File: src/rtl/alu_mul_sequencer.sv
// alu_mul_sequencer: shift-and-add 32x32 multiply (low 32 bits) driving the shared ALU one op per cycle
module alu_mul_sequencer #(
   parameter logic [3:0] OP_ADD = 4'b0001,
   parameter logic [3:0] OP_SHL = 4'b0011,
   parameter logic [3:0] OP_SHR = 4'b0100,
   parameter logic [3:0] OP_NOP = 4'b0000
) (
   input  logic        clk,
   input  logic        reset,
   input  logic        start,
   input  logic [31:0] a_in,
   input  logic [31:0] b_in,
   output logic        busy,
   output logic        done,
   output logic [31:0] product,
   output logic [5:0]  iterations,
   output logic [3:0]  alu_op,
   output logic [31:0] alu_a,
   output logic [31:0] alu_b,
   input  logic [31:0] alu_result,
   input  logic        alu_zero
);
   typedef enum logic [2:0] {S_IDLE, S_ADD, S_SHL, S_SHR, S_DONE} state_t;
   state_t      state_q, state_d;
   logic [31:0] mcand_q, mcand_d, mplier_q, mplier_d, acc_q, acc_d, product_q, product_d;
   logic [5:0]  iter_q, iter_d;
   always_ff @(posedge clk or posedge reset) begin
      if (reset) begin
         state_q   <= S_IDLE;
         mcand_q   <= '0;
         mplier_q  <= '0;
         acc_q     <= '0;
         product_q <= '0;
         iter_q    <= '0;
      end else begin
         state_q   <= state_d;
         mcand_q   <= mcand_d;
         mplier_q  <= mplier_d;
         acc_q     <= acc_d;
         product_q <= product_d;
         iter_q    <= iter_d;
      end
   end
   always_comb begin
      state_d   = state_q;
      mcand_d   = mcand_q;
      mplier_d  = mplier_q;
      acc_d     = acc_q;
      product_d = product_q;
      iter_d    = iter_q;
      case (state_q)
         S_IDLE: if (start) begin
            state_d  = S_ADD;
            mcand_d  = a_in;
            mplier_d = b_in;
            acc_d    = '0;
            iter_d   = '0;
         end
         S_ADD: begin
            acc_d   = alu_result;
            state_d = S_SHL;
         end
         S_SHL: begin
            mcand_d = alu_result;
            state_d = S_SHR;
         end
         S_SHR: begin
            mplier_d  = alu_result;
            iter_d    = iter_q + 6'd1;
            state_d   = alu_zero ? S_DONE : S_ADD;
            product_d = alu_zero ? acc_q : product_q;
         end
         default: state_d = S_IDLE;
      endcase
   end
   // ALU operands are purely a function of state and registers
   always_comb begin
      busy   = state_q == S_ADD || state_q == S_SHL || state_q == S_SHR;
      done   = state_q == S_DONE;
      alu_op = state_q == S_ADD ? OP_ADD : state_q == S_SHL ? OP_SHL : state_q == S_SHR ? OP_SHR : OP_NOP;
      alu_a  = state_q == S_ADD ? acc_q : state_q == S_SHL ? mcand_q : state_q == S_SHR ? mplier_q : '0;
      alu_b  = state_q == S_ADD ? (mplier_q[0] ? mcand_q : '0) :
               (state_q == S_SHL || state_q == S_SHR) ? 32'd1 : '0;
   end
   assign product    = product_q;
   assign iterations = iter_q;
endmodule

File: config.mk
export PLATFORM = ihp-sg13g2
export DESIGN_NAME = alu_mul_sequencer
export DESIGN_NICKNAME = d
export VERILOG_FILES = /design/src/rtl/alu_mul_sequencer.sv
export SDC_FILE = /design/constraint.sdc
export NUM_CORES = 1
export LEC_CHECK = 0
export ABC_AREA = 1
export BUFFER_PORTS_ARGS = -buffer_cell sg13g2_buf_2
export CORE_ASPECT_RATIO = 1.2
export CORE_MARGIN = 18
export CORE_UTILIZATION = 45
export CTS_CLUSTER_DIAMETER = 50
export CTS_CLUSTER_SIZE = 6
export DETAILED_ROUTE_END_ITERATION = 8
export PLACE_DENSITY = 0.68
export SYNTH_ARGS = -nofsm -noshare
export SYNTH_HDL_FRONTEND = slang
export SYNTH_SLANG_ARGS = --single-unit
File: constraint.sdc
create_clock -name clk -period 3.45 [get_ports clk]
set_input_delay 0.1725 -clock clk [delete_from_list [all_inputs] [get_ports clk]]
set_output_delay 0.1725 -clock clk [all_outputs]
set_load 0.02 [all_outputs]
Yosys cells after proc, flatten, opt, wreduce, memory -nomap -nowiden
Index checks and enable logic that the tools add are counted. W data, S select, Z words.

Muxes and demuxes: 20. Equality and inequality tests: 5. Reduce and logical (&&, ||, !) cells: 11. Add/sub/neg operators: 1.

Operators with widths (number): $mux W32 (8); $pmux W32 S2 (3); $mux W3 (5); $pmux W3 S4 (1); $pmux W6 S2 (1); $reduce_and A2 Y1 (4); $add A6 B1 Y6 const B (1); $eq A3 B2 Y1 const B (2); $mux W6 (1); $reduce_bool A2 Y1 (3); $eq A3 B1 Y1 const B (1); $eq A3 B3 Y1 const B (1); $logic_not A3 Y1 (1); $logic_or A1 B1 Y1 (3); $ne A2 B2 Y1 const B (1); $mux W1 (1).

Output and inout port bits: 108. Flip-flop bits (word level): 137.

Depth between registers and ports, before layout
Gate-level depths: netlist of run 1.

Word-level depth: 4. Gate-level depth with buffers: 8. Mapped depth without buffers: 8.

Worst setup path before layout of run 1
No wires, ideal clock.

Path type: register to output. Start point: register state_q[2]. End point: output alu_b[10]. Path buffers: 3. Cell stages (with the launch flop): 9. Data arrival time: 0.797 ns. Path slack: 2.480 ns. Cell sequence: dfrbpq_1 > buf_4 > nor2_2 > nand2_1 > buf_4 > inv_4 > nand2_2 > buf_4 > nor2b_1.

Word-level cells in the longest chain between the ends: 2.

Ends and longest elaborated chain: start, declared (line 24) `state_t state_q, state_d;`; start signal, assigned (line 36) `state_q <= state_d;`; $eq A3 B1 Y1 (line 82) `alu_b = state_q == S_ADD ? (mplier_q[0] ? mcand_q : '0) :`; $mux W32 (line 82); end, declared (line 19) `output logic [31:0] alu_b,`.

No other way between the ends.

Worst setup path after layout of run 1
Start point: register state_q[2]. End point: output alu_a[20].

Word-level cells in the longest chain between the ends: 4. Elaborated cells on any way between the ends: 6.

Ends and longest elaborated chain: $eq A3 B2 Y1 (line 81) `alu_a = state_q == S_ADD ? acc_q : state_q == S_SHL ? mcand_q : state_q == S_SHR ? mplier_q : '0;`; $mux W32 (2 in a row) (line 81); $mux W32 (*) (line 81); end, declared (line 18) `output logic [31:0] alu_a,`.

Every way passes the cells marked *; elsewhere a longest branch is shown, timed or not.

==> results of run 1 <==
==> power by group through the flow <==
stage	Clock [W]	Combinational (W)	Sequential, W
final	0.00197	0.00274	0.00347
after global routing	0.00206	0.00302	0.00353
after CTS	0.00198	0.00274	0.00348
after detailed placement	0	0.00269	0.00349
after global placement	0	0.00265	0.00348
after floorplan	0	0.00183	0.00348
==> layout make-up <==
type                    instances  area (sq um)
inverters                      44           249
clock inverters                 9          49.0
tie cells                       1          7.26
flip-flops and latches        137          6710
repair buffers                368          3660
clock buffers                  49          1500
fillers                      1428         10700
multi-input cells             555          4850
==> synth_stat cells <==
cell type | n | area, sq um
sg13g2_inv_2 | 2 | 14.5
sg13g2_nor2_2 | 4 | 43.5
sg13g2_nor2b_1 | 32 | 290
sg13g2_nor2_1 | 131 | 951
sg13g2_nor4_1 | 1 | 10.9
sg13g2_inv_4 | 1 | 10.9
sg13g2_nand2_2 | 3 | 32.7
sg13g2_dfrbpq_1 | 137 | 6710
sg13g2_nand2_1 | 141 | 1020
sg13g2_buf_2 | 18 | 163
sg13g2_and3_1 | 1 | 12.7
sg13g2_nand3_1 | 38 | 345
sg13g2_o21ai_1 | 38 | 345
sg13g2_buf_8 | 14 | 330
sg13g2_mux2_1 | 32 | 581
sg13g2_a21oi_1 | 131 | 1190
sg13g2_inv_1 | 41 | 223
sg13g2_and2_1 | 1 | 9.07
sg13g2_nand2b_1 | 2 | 18.1
sg13g2_tielo | 1 | 7.26
sg13g2_buf_1 | 8 | 58.1
sg13g2_buf_4 | 18 | 261
==> kinds of logic (layout without fill, tap and decap cells) <==
kind of cell | Yosys count | after routing | share of synthesized area, %
and+or+nand+nor | 354 | 354 | 21.7
AOI/OAI and AO/OA | 169 | 169 | 12.1
DFF | 137 | 137 | 53.1
buffers and inverters | 102 | 470 | 8.40
muxes | 32 | 32 | 4.60
other | 1 | 1 | 0.0575
==> timing repair <==
action	4_1_cts	5_1_grt
hold endpoints to repair	43	25
hold buffers	43	25
setup endpoints to repair	0	0
gates resized for setup	0	0
==> worst min path at each step <==
stage                               to                   from  cells after the start
2_1_floorplan    acc_q[30]$_DFFE_PP0P_  acc_q[30]$_DFFE_PP0P_                      2
3_3_place_gp     acc_q[29]$_DFFE_PP0P_  acc_q[29]$_DFFE_PP0P_                      2
3_5_place_dp     acc_q[25]$_DFFE_PP0P_  acc_q[25]$_DFFE_PP0P_                      2
4_1_cts         mcand_q[2]$_DFFE_PP0P_                a_in[2]                      3
5_1_grt         state_q[2]$_DFFE_PP0P_               alu_zero                      3
6_report       mcand_q[16]$_DFFE_PP0P_               a_in[16]                      3
==> sequential cells by signal, summed over array words and instances (netlist names) <==
signal,flops
mplier_q,32
acc_q,32
product,32
iterations,6
mcand_q,32
state_q,3
==> worst max-delay path, stage by stage (launching register included) <==
cell	delay (ps)
sg13g2_dfrbpq_1	240
sg13g2_nor2_2	100
sg13g2_nand2_2	110
sg13g2_buf_1	160
sg13g2_inv_2	80
sg13g2_buf_1	120
sg13g2_buf_1	220
sg13g2_buf_1	200
sg13g2_nand2_1	110
sg13g2_nand3_1	60
sg13g2_buf_2	100
==> layer usage <==
| layer | share of wire [%] | global-route usage [%] |
|---|---|---|
| Metal3 | 43 | 15.4 |
| Metal4 | 2.0 | 0.130 |
| Metal2 | 55 | 25.9 |
| Metal5 | 0 | 0 |
==> through the flow <==
| step | hold slack (ps) | instance area (sq um) | total power [W] |
|---|---|---|---|
| floorplan | 278 | 12600 | 0.00532 |
| global placement | 290 | 14400 | 0.00613 |
| detailed placement | 292 | 14400 | 0.00617 |
| CTS | 0.163 | 16600 | 0.00819 |
| global route | 5.49 | 17000 | 0.00861 |
| finish | 21.1 | 17000 | 0.00818 |
==> tab_implementation.tex, run 1 <==
\begin{tabular}{lr}
\hline
Metric & Value \\
\hline
\multicolumn{2}{l}{\textbf{Timing}} \\
\quad Maximum operating frequency & 0.485 GHz \\
\quad Number of pins exceeding their max-slew limit in the final report & 0 \\
\quad Max-fanout violation count & 1 \\
\quad Period utilisation layout & around three fifths \\
\quad Period minus WS final & between 2000 and 2500 ps \\
\quad Number of failing hold endpoints at the final stage & 0 \\
\quad Post-route worst setup slack & roughly 1400 ps \\
\quad RSZ-0062 raised after global routing & false \\
\quad Final setup violation count & 0 \\
\quad Max transition margin & 82.7\% \\
\quad Largest clock skew in the final design & approximately 17 ps \\
\quad Final TNS setup & 0 ps \\
\quad Least-Margin Pin Slew & 433 ps \\
\multicolumn{2}{l}{\textbf{Worst setup path}} \\
\quad Arrival time at the worst endpoint & between 1500 and 2000 ps \\
\quad Endpoint of the worst-slack reg-to-reg timing path & mplier\_q[22]\$\_DFFE\_PP0P\_ \\
\quad FF-to-FF path depth & 10 \\
\quad Endpoint type of the worst setup path & output pin \\
\quad Highest net fanout along the worst path & 8 \\
\quad Internal reg-to-reg setup slack & $\sim$1800 ps \\
\quad Capture point of the critical path & alu\_a[20] \\
\quad Worst setup path start & state\_q[2]\$\_DFFE\_PP0P\_ \\
\quad WS Path Type & reg -> out \\
\quad Sort of element at the start of the critical path & flip-flop \\
\quad Data required time of the worst path & around 3300 ps \\
\quad Reg-to-reg startpoint & state\_q[1]\$\_DFFE\_PP0P\_ \\
\multicolumn{2}{l}{\textbf{Cells and area}} \\
\quad Synthesis-to-finish area growth & 34.9\% \\
\quad Share of final-layout standard cells stronger than drive strength 1 & about 23\% \\
\quad Non-filler instance count after layout & 1163 \\
\quad Ant diodes & 0 \\
\quad Fin nets & roughly 1300 \\
\quad Most frequent standard cell in the layout excluding fill and tap cells & sg13g2\_buf\_2 \\
\quad Final core utilization & about three fifths \\
\quad Most frequent cells in the layout & 206 x sg13g2\_buf\_2, 141 x sg13g2\_nand2\_1, 137 x sg13g2\_dfrbpq\_1 \\
\multicolumn{2}{l}{\textbf{CTS}} \\
\quad Clock insertion delay at the later pin of the skew report & 380 ps \\
\quad TritonCTS Buffers & around 50 \\
\quad Post-CTS Repair Setup Buffers & 0 \\
\quad Total clock sinks & around 140 \\
\quad Number of H-tree levels & 5 \\
\quad Clock slew at the register clock pins of the worst setup and hold paths & 20 ps \\
\quad Root Driver & sg13g2\_buf\_8 \\
\quad TritonCTS clock tree & done \\
\quad Maximum buffer depth of the clock tree & 3 \\
\multicolumn{2}{l}{\textbf{Power and ir drop}} \\
\quad Power Dens Cells & 480 nW/um\^{}2 \\
\quad Logic pwr share & about a third \\
\quad Power dissipated by switching net loads & between 0.002 and 0.003 W \\
\quad Power share of the clock group & 24.1\% \\
\quad Worst vdd ir & around 0.011 V \\
\quad Fraction of power spent switching nets & around a third \\
\quad Leakage power summed over all cells & between 800 and 900 nW \\
\quad Proportion of power drawn by flip-flops and latches & a little over two fifths \\
\quad P\_int & $\sim$0.0056 W \\
\multicolumn{2}{l}{\textbf{Synth}} \\
\quad Gate count of the mapped netlist & 795 \\
\quad Distinct cells, synth & 22 \\
\quad Yosys reg bits & 137 \\
\quad Total number of yosys warnings & 1 \\
\quad Per-instance average area after synthesis & about 16 sq um \\
\quad Proportion of synthesized chip area in sequential cells & roughly 53\% \\
\quad Total standard cell area after synthesis & $\sim$13000 sq um \\
\quad Number of nets produced by synthesis & slightly below 900 \\
\multicolumn{2}{l}{\textbf{Floorplanning}} \\
\quad Die H & around 220 um \\
\quad Number of cell rows & between 40 and 50 \\
\quad Starting density of the core & approximately 46\% \\
\quad Overall die width & 189 um \\
\quad I/O pin cnt & approximately 210 \\
\quad Tap cell count & 0 \\
\quad Placeable Area & between 20000 and 30000 sq um \\
\quad Area of the die & 41500 sq um \\
\multicolumn{2}{l}{\textbf{Placement}} \\
\quad Instance count after placement with tap cells included & just over 1000 \\
\quad Worst setup slack after placement & 1780 ps \\
\quad GPL Wtd Cong & roughly 0.56 \\
\quad HPWL after detailed placement & around 24 mm \\
\quad Input/output buffers & about 200 \\
\multicolumn{2}{l}{\textbf{Routing}} \\
\quad Mean routed wirelength per cell & $\sim$27 um \\
\quad Metal4 WL & between 600 and 700 um \\
\quad Post-route Metal2 wirelength & $\sim$18 mm \\
\quad First-pass iteration count of the detailed router & 4 \\
\quad Routed Antenna Nets & 0 \\
\quad Average vias per placed instance & around 5.6 \\
\quad Residual DRC & 0 \\
\quad Via total after detailed routing & 6521 \\
\quad Amount of wire on Metal3 after detailed routing & $\sim$14 mm \\
\quad Drt total wl & 31.8 mm \\
\quad First-iteration detailed-routing DRC count & 327 \\
\multicolumn{2}{l}{\textbf{Hold path}} \\
\quad Hold crit path type & in -> reg \\
\multicolumn{2}{l}{\textbf{Global routing}} \\
\quad Total routing usage reported by global routing & around 10\% \\
\quad First-pass GRT wire length & roughly 47 mm \\
\quad Pin count of the biggest net entering global routing & 17 \\
\quad Vias in the first global route & $\sim$6700 \\
\quad Final global-route overflow total & 0 \\
\quad Antenna violations before repair & 0 \\
\multicolumn{2}{l}{\textbf{Outcome}} \\
\quad Status & finished, violations left \\
\quad Failing checks & fanout limit \\
\multicolumn{2}{l}{\textbf{Job}} \\
\quad Total of max-cap violations & 0 \\
\hline
\end{tabular}
(Power assumes the default switching activity.)
==> run 2: changes to the inputs <==
==> constraint.sdc (replaced) <==
create_clock -name clk -period 1.9 [get_ports clk]
set_input_delay 0.095 -clock clk [delete_from_list [all_inputs] [get_ports clk]]
set_output_delay 0.095 -clock clk [all_outputs]
set_load 0.02 [all_outputs]
==> tab_implementation.tex, run 2 (synthesis results as in run 1) <==
\begin{tabular}{lr}
\hline
Metric & Value \\
\hline
\multicolumn{2}{l}{\textbf{Global routing}} \\
\quad First-pass GRT wire length & around 50 mm \\
\quad Antenna violations before repair & 0 \\
\quad Total routing usage reported by global routing & a little over a tenth \\
\quad Vias in the first global route & 6981 \\
\quad Final global-route overflow total & 0 \\
\quad Pin count of the biggest net entering global routing & 17 \\
\multicolumn{2}{l}{\textbf{Timing}} \\
\quad Post-route worst setup slack & about 170 ps \\
\quad Period minus WS final & about 1700 ps \\
\quad Number of pins exceeding their max-slew limit in the final report & 0 \\
\quad Final TNS setup & 0 ps \\
\quad RSZ-0062 raised after global routing & false \\
\quad Period utilisation layout & about nine tenths \\
\quad Largest clock skew in the final design & roughly 9.3 ps \\
\quad Least-Margin Pin Slew & around 540 ps \\
\quad Maximum operating frequency & roughly 0.58 GHz \\
\quad Final setup violation count & 0 \\
\quad Max transition margin & about four fifths \\
\quad Number of failing hold endpoints at the final stage & 0 \\
\quad Max-fanout violation count & 1 \\
\multicolumn{2}{l}{\textbf{Power and ir drop}} \\
\quad Power Dens Cells & 851 nW/um\^{}2 \\
\quad Worst vdd ir & roughly 0.021 V \\
\quad Overall power & roughly 0.015 W \\
\quad Leakage power summed over all cells & about 790 nW \\
\multicolumn{2}{l}{\textbf{Routing}} \\
\quad Post-route Metal2 wirelength & between 15 and 20 mm \\
\quad Mean routed wirelength per cell & between 20 and 30 um \\
\quad First-iteration detailed-routing DRC count & 334 \\
\quad Residual DRC & 0 \\
\quad Average vias per placed instance & about 5.7 \\
\quad Via total after detailed routing & 6800 \\
\quad First-pass iteration count of the detailed router & 4 \\
\quad Drt total wl & between 30 and 40 mm \\
\quad Amount of wire on Metal3 after detailed routing & 14.0 mm \\
\quad Metal4 WL & about 940 um \\
\quad Routed Antenna Nets & 0 \\
\multicolumn{2}{l}{\textbf{Outcome}} \\
\quad Status & finished, violations left \\
\quad Failing checks & fanout limit \\
\multicolumn{2}{l}{\textbf{Cells and area}} \\
\quad Share of final-layout standard cells stronger than drive strength 1 & around 23\% \\
\quad Fin nets & approximately 1300 \\
\quad Synthesis-to-finish area growth & 39.4\% \\
\quad Ant diodes & 0 \\
\quad Most frequent cells in the layout & 211 x sg13g2\_buf\_2, 141 x sg13g2\_nand2\_1, 137 x sg13g2\_dfrbpq\_1 \\
\quad Most frequent standard cell in the layout excluding fill and tap cells & sg13g2\_buf\_2 \\
\quad Count of filler cells inserted in the layout & 1348 \\
\quad Layout Cell Area excl Fill & between 15000 and 20000 sq um \\
\multicolumn{2}{l}{\textbf{Worst setup path}} \\
\quad Highest net fanout along the worst path & 8 \\
\quad Sort of element at the start of the critical path & flip-flop \\
\quad Endpoint type of the worst setup path & output pin \\
\quad Internal reg-to-reg setup slack & roughly 440 ps \\
\quad CP cell instances & inv\_2 -> nor2\_2 -> nand2\_2 -> inv\_1 -> buf\_2 -> buf\_1 -> nand2\_1 -> nand3\_1 -> buf\_2 \\
\quad Critical Path Slowest Stage Cell & sg13g2\_dfrbpq\_1 \\
\quad WS Path Type & reg -> out \\
\quad Delay of the slowest critical-path stage & around 220 ps \\
\quad Cell repeated most along the worst path & sg13g2\_buf\_2 \\
\quad Data required time of the worst path & 1800 ps \\
\quad Arrival time at the worst endpoint & around 1600 ps \\
\multicolumn{2}{l}{\textbf{CTS}} \\
\quad Total clock sinks & $\sim$140 \\
\quad TritonCTS clock tree & done \\
\quad Clock insertion delay at the later pin of the skew report & roughly 370 ps \\
\quad Post-CTS Repair Setup Buffers & 0 \\
\quad Maximum buffer depth of the clock tree & 3 \\
\quad Number of H-tree levels & 5 \\
\quad Root Driver & sg13g2\_buf\_8 \\
\quad TritonCTS Buffers & 49 \\
\quad Clock slew at the register clock pins of the worst setup and hold paths & 30 ps \\
\multicolumn{2}{l}{\textbf{Floorplanning}} \\
\quad Die H & 220 um \\
\quad Area of the die & 41500 sq um \\
\quad Placeable Area & 27700 sq um \\
\quad Starting density of the core & $\sim$46\% \\
\quad Number of cell rows & 48 \\
\quad Tap cell count & 0 \\
\quad Overall die width & between 150 and 200 um \\
\quad I/O pin cnt & between 200 and 250 \\
\multicolumn{2}{l}{\textbf{Placement}} \\
\quad Cell area after placement & 14500 sq um \\
\quad GPL Wtd Cong & 0.544 \\
\quad Input/output buffers & 206 \\
\quad HPWL after detailed placement & 24.4 mm \\
\quad Worst setup slack after placement & between 400 and 500 ps \\
\multicolumn{2}{l}{\textbf{Hold path}} \\
\quad Hold crit path type & in -> reg \\
\multicolumn{2}{l}{\textbf{Job}} \\
\quad Total of max-cap violations & 0 \\
\hline
\end{tabular}
## run 2: cell count changes in the layout (fill, tap and decap cells not counted)
cell	delta
sg13g2_buf_1	+4
sg13g2_dlygate4sd3_1	+30
sg13g2_inv_2	+1
sg13g2_buf_4	+1
sg13g2_inv_1	-1
sg13g2_buf_2	+5
## run 2: final cells by class
cell class / instances / area, sq um / share of cell area [%]
inverters: 44 / 250 / 1.42
multi-input cells: 555 / 4850 / 27.5
clock inverters: 9 / 49.0 / 0.278
flip-flops and latches: 137 / 6710 / 38.1
clock buffers: 49 / 1500 / 8.54
tie cells: 1 / 7.26 / 0.0412
repair buffers: 408 / 4240 / 24.1
## run 2: metal layers
metal | vias up | GRT usage (%) | part of all wire, %
Metal5 | - | 0 | 0
Metal4 | 0 | 0.0868 | 2.9
Metal3 | 170 | 15.8 | 42
Metal2 | 3116 | 28.0 | 55
Metal1 | 3514 | - | -
## run 2: where the power goes
| part | total, W | switching (W) | internal (W) |
|---|---|---|---|
| combinational | 0.00512 | 0.00310 | 0.00201 |
| clock | 0.00357 | 0.00106 | 0.00251 |
| sequential | 0.00629 | 0.000563 | 0.00573 |
## run 2: worst paths after layout
check,start,to,depth (start not counted)
worst max-delay path,state_q[1]$_DFFE_PP0P_,alu_a[15],9
worst min-delay path,alu_zero,state_q[2]$_DFFE_PP0P_,3
worst max register to register,state_q[2]$_DFFE_PP0P_,mplier_q[22]$_DFFE_PP0P_,9
worst min register to register,acc_q[30]$_DFFE_PP0P_,acc_q[30]$_DFFE_PP0P_,2
max in group asynchronous,reset,mcand_q[25]$_DFFE_PP0P_,4
min in group asynchronous,reset,mplier_q[18]$_DFFE_PP0P_,3
## run 2: timing repair
item                                    4_1_cts  5_1_grt
endpoints found under the setup margin        0        3
hold buffers                                 98        0
hold endpoints to repair                     97        0
gates resized for setup                       0        3
## run 2: critical path, delay by kind of cell (launching register included)
kind          cells  cell delay [ps]
buf+inv           5              700
simple gates      4              330
flops             1              220
## run 2: through the flow
step,utilization [%],hold WS [ps],std cells
2_1_floorplan,-,219,795
3_3_place_gp,52.2,290,1047
3_5_place_dp,52.2,294,1047
4_1_cts,63.6,14.5,1203
5_1_grt,63.6,16.0,1203
6_report,63.6,29.7,1203
==> run 3: changes to the inputs <==
--- a/config.mk
+++ b/config.mk
@@ -13,7 +13,7 @@
 export CTS_CLUSTER_DIAMETER = 50
 export CTS_CLUSTER_SIZE = 6
 export DETAILED_ROUTE_END_ITERATION = 8
-export PLACE_DENSITY = 0.68
+export PLACE_DENSITY = 0.71
 export SYNTH_ARGS = -nofsm -noshare
 export SYNTH_HDL_FRONTEND = slang
 export SYNTH_SLANG_ARGS = --single-unit
==> constraint.sdc (replaced) <==
create_clock -name clk -period 1.54 [get_ports clk]
set_input_delay 0.077 -clock clk [delete_from_list [all_inputs] [get_ports clk]]
set_output_delay 0.077 -clock clk [all_outputs]
set_load 0.02 [all_outputs]
==> tab_implementation.tex, run 3 (synthesis results as in run 1) <==
\begin{tabular}{lr}
\hline
Metric & Value \\
\hline
\multicolumn{2}{l}{\textbf{Worst setup path}} \\
\quad CP cell instances & nor2\_2 -> nand2\_2 -> buf\_8 -> buf\_4 -> buf\_2 -> nor2\_1 -> a21oi\_1 -> dlygate4sd3\_1 -> a21oi\_1 \\
\quad Sort of element at the start of the critical path & flip-flop \\
\quad Critical Path Slowest Stage Cell & sg13g2\_dlygate4sd3\_1 \\
\quad Number of buffer and inverter stages on the critical path & 4 \\
\quad Largest delay share family, worst path & buffers and inverters \\
\quad Cell repeated most along the worst path & sg13g2\_a21oi\_1 \\
\quad WS Path Type & reg -> reg \\
\quad Arrival time at the worst endpoint & roughly 1700 ps \\
\quad Endpoint type of the worst setup path & flip-flop \\
\quad Data required time of the worst path & 1780 ps \\
\quad Delay of the slowest critical-path stage & between 300 and 400 ps \\
\quad Highest net fanout along the worst path & 8 \\
\multicolumn{2}{l}{\textbf{CTS}} \\
\quad Maximum buffer depth of the clock tree & 3 \\
\quad Total clock sinks & 137 \\
\quad Clock insertion delay at the later pin of the skew report & around 370 ps \\
\quad TritonCTS clock tree & done \\
\quad Clock slew at the register clock pins of the worst setup and hold paths & approximately 30 ps \\
\quad Number of H-tree levels & 5 \\
\quad Root Driver & sg13g2\_buf\_8 \\
\quad TritonCTS Buffers & 49 \\
\multicolumn{2}{l}{\textbf{Timing}} \\
\quad Period minus WS final & around 1400 ps \\
\quad Number of pins exceeding their max-slew limit in the final report & 0 \\
\quad Maximum operating frequency & roughly 0.7 GHz \\
\quad RSZ-0062 raised after global routing & true \\
\quad Final setup violation count & 0 \\
\quad Period utilisation layout & 94.1\% \\
\quad Number of failing hold endpoints at the final stage & 0 \\
\quad Largest clock skew in the final design & 11.5 ps \\
\quad Least-Margin Pin Slew & roughly 340 ps \\
\quad Max-fanout violation count & 1 \\
\quad Max transition margin & $\sim$86\% \\
\multicolumn{2}{l}{\textbf{Placement}} \\
\quad HPWL after detailed placement & between 20 and 25 mm \\
\quad GPL Wtd Cong & between 0.5 and 0.6 \\
\quad Instance count after placement with tap cells included & between 1000 and 1500 \\
\quad Input/output buffers & a little over 200 \\
\multicolumn{2}{l}{\textbf{Outcome}} \\
\quad Failing checks & fanout limit \\
\quad Status & finished, violations left \\
\multicolumn{2}{l}{\textbf{Cells and area}} \\
\quad Most frequent cells in the layout & 228 x sg13g2\_buf\_2, 140 x sg13g2\_nand2\_1, 135 x sg13g2\_dfrbpq\_1 \\
\quad Count of filler cells inserted in the layout & 1302 \\
\quad FF/Latch Area & approximately 6700 sq um \\
\quad Ant diodes & 0 \\
\quad Fin nets & roughly 1300 \\
\quad Area of the multi-input gates & approximately 4900 sq um \\
\quad Most frequent standard cell in the layout excluding fill and tap cells & sg13g2\_buf\_2 \\
\quad Non-filler instance count after layout & $\sim$1200 \\
\quad Synthesis-to-finish area growth & 42.8\% \\
\quad Final core utilization & between 60\% and 70\% \\
\quad Share of final-layout standard cells stronger than drive strength 1 & 24.7\% \\
\multicolumn{2}{l}{\textbf{Global routing}} \\
\quad Total routing usage reported by global routing & between 10\% and 20\% \\
\quad Fraction of Metal4 tracks used by global routing & less than 1\% \\
\quad Metal2 routing resource usage after global routing & roughly 29\% \\
\quad Global routing's busiest layer & Metal2 \\
\quad First-pass GRT wire length & 51.0 mm \\
\quad Antenna violations before repair & 0 \\
\quad Pin count of the biggest net entering global routing & 17 \\
\quad Fraction of Metal3 tracks used by global routing & 15.8\% \\
\quad Vias in the first global route & 6979 \\
\quad Final global-route overflow total & 0 \\
\multicolumn{2}{l}{\textbf{Power and ir drop}} \\
\quad Leakage power summed over all cells & 774 nW \\
\quad Power Dens Cells & between 1000 and 1500 nW/um\^{}2 \\
\quad Worst vdd ir & 0.0177 V \\
\multicolumn{2}{l}{\textbf{Routing}} \\
\quad Post-route Metal2 wirelength & 18.6 mm \\
\quad Drt total wl & approximately 34 mm \\
\quad Metal4 WL & 1.22 mm \\
\quad Average vias per placed instance & 5.71 \\
\quad Residual DRC & 0 \\
\quad First-iteration detailed-routing DRC count & 391 \\
\quad First-pass iteration count of the detailed router & 5 \\
\quad Via total after detailed routing & around 7000 \\
\quad Amount of wire on Metal3 after detailed routing & between 10 and 15 mm \\
\quad Mean routed wirelength per cell & $\sim$28 um \\
\quad Routed Antenna Nets & 0 \\
\multicolumn{2}{l}{\textbf{Floorplanning}} \\
\quad Area of the die & just over 40000 sq um \\
\quad Die H & between 200 and 250 um \\
\quad Starting density of the core & 45.6\% \\
\quad Placeable Area & between 20000 and 30000 sq um \\
\quad Tap cell count & 0 \\
\quad Number of cell rows & 48 \\
\quad Overall die width & around 190 um \\
\quad I/O pin cnt & approximately 210 \\
\multicolumn{2}{l}{\textbf{Hold path}} \\
\quad Hold crit path type & in -> reg \\
\multicolumn{2}{l}{\textbf{Job}} \\
\quad Total of max-cap violations & 0 \\
\hline
\end{tabular}
[run 3: final cells by class]
class | count | share of cell area, %
Clock buffer | 49 | 8.34
Tie cell | 1 | 0.0402
Inverter | 44 | 1.44
Timing Repair Buffer | 430 | 25.8
Multi-Input combinational cell | 555 | 26.9
Sequential cell | 137 | 37.2
Clock inverter | 9 | 0.272
[run 3: layer usage]
layer | vias to the layer above | share of wire (%)
Metal5 | - | 0
Metal4 | 0 | 3.6
Metal3 | 196 | 42
Metal2 | 3262 | 55
Metal1 | 3540 | -
[run 3: tightest hold or removal path, delay by kind of cell]
kind,cells,cell delay [ps]
buffers and inverters,2,430
AO/OA/AOI/OAI,2,120
[run 3: metrics by stage]
step,hold slack [ps],area (sq um),power (W),setup slack [ps],TNS [ps]
after floorplan,201,12600,0.0119,59.3,0
after global placement,281,14500,0.0139,280,0
after detailed placement,285,14500,0.0140,158,0
after CTS,273,17900,0.0188,25.0,0
after global routing,239,18000,0.0199,-37.4,-348
final,295,18000,0.0189,91.0,0
[run 3: where the power goes]
group	switching, W	total (W)	internal (W)
registers	0.000719	0.00779	0.00707
clock network	0.00134	0.00443	0.00309
logic	0.00389	0.00670	0.00280
total	0.00595	0.0189	0.0130
[run 3: path summary, 6_finish.rpt]
check                                    startpoint                        to  slack, ps  depth (start not counted)
max                          state_q[0]$_DFFE_PP0P_    mcand_q[6]$_DFFE_PP0P_         90                          9
min                                        a_in[25]   mcand_q[25]$_DFFE_PP0P_        300                          4
max reg2reg                  state_q[0]$_DFFE_PP0P_    mcand_q[6]$_DFFE_PP0P_         90                          9
min reg2reg                mplier_q[20]$_DFFE_PP0P_  mplier_q[20]$_DFFE_PP0P_        300                          2
max in group asynchronous                     reset   product[29]$_DFFE_PP0P_        640                          5
min in group asynchronous                     reset  mplier_q[18]$_DFFE_PP0P_        340                          3
[run 3: repair_timing]
action | in CTS | in global routing
setup buffers | 0 | 9
endpoints found under the hold margin | 99 | 0
hold buffers | 110 | 0
gates resized for setup | 10 | 27
setup endpoints to repair | 28 | 70
pin swaps | 0 | 1
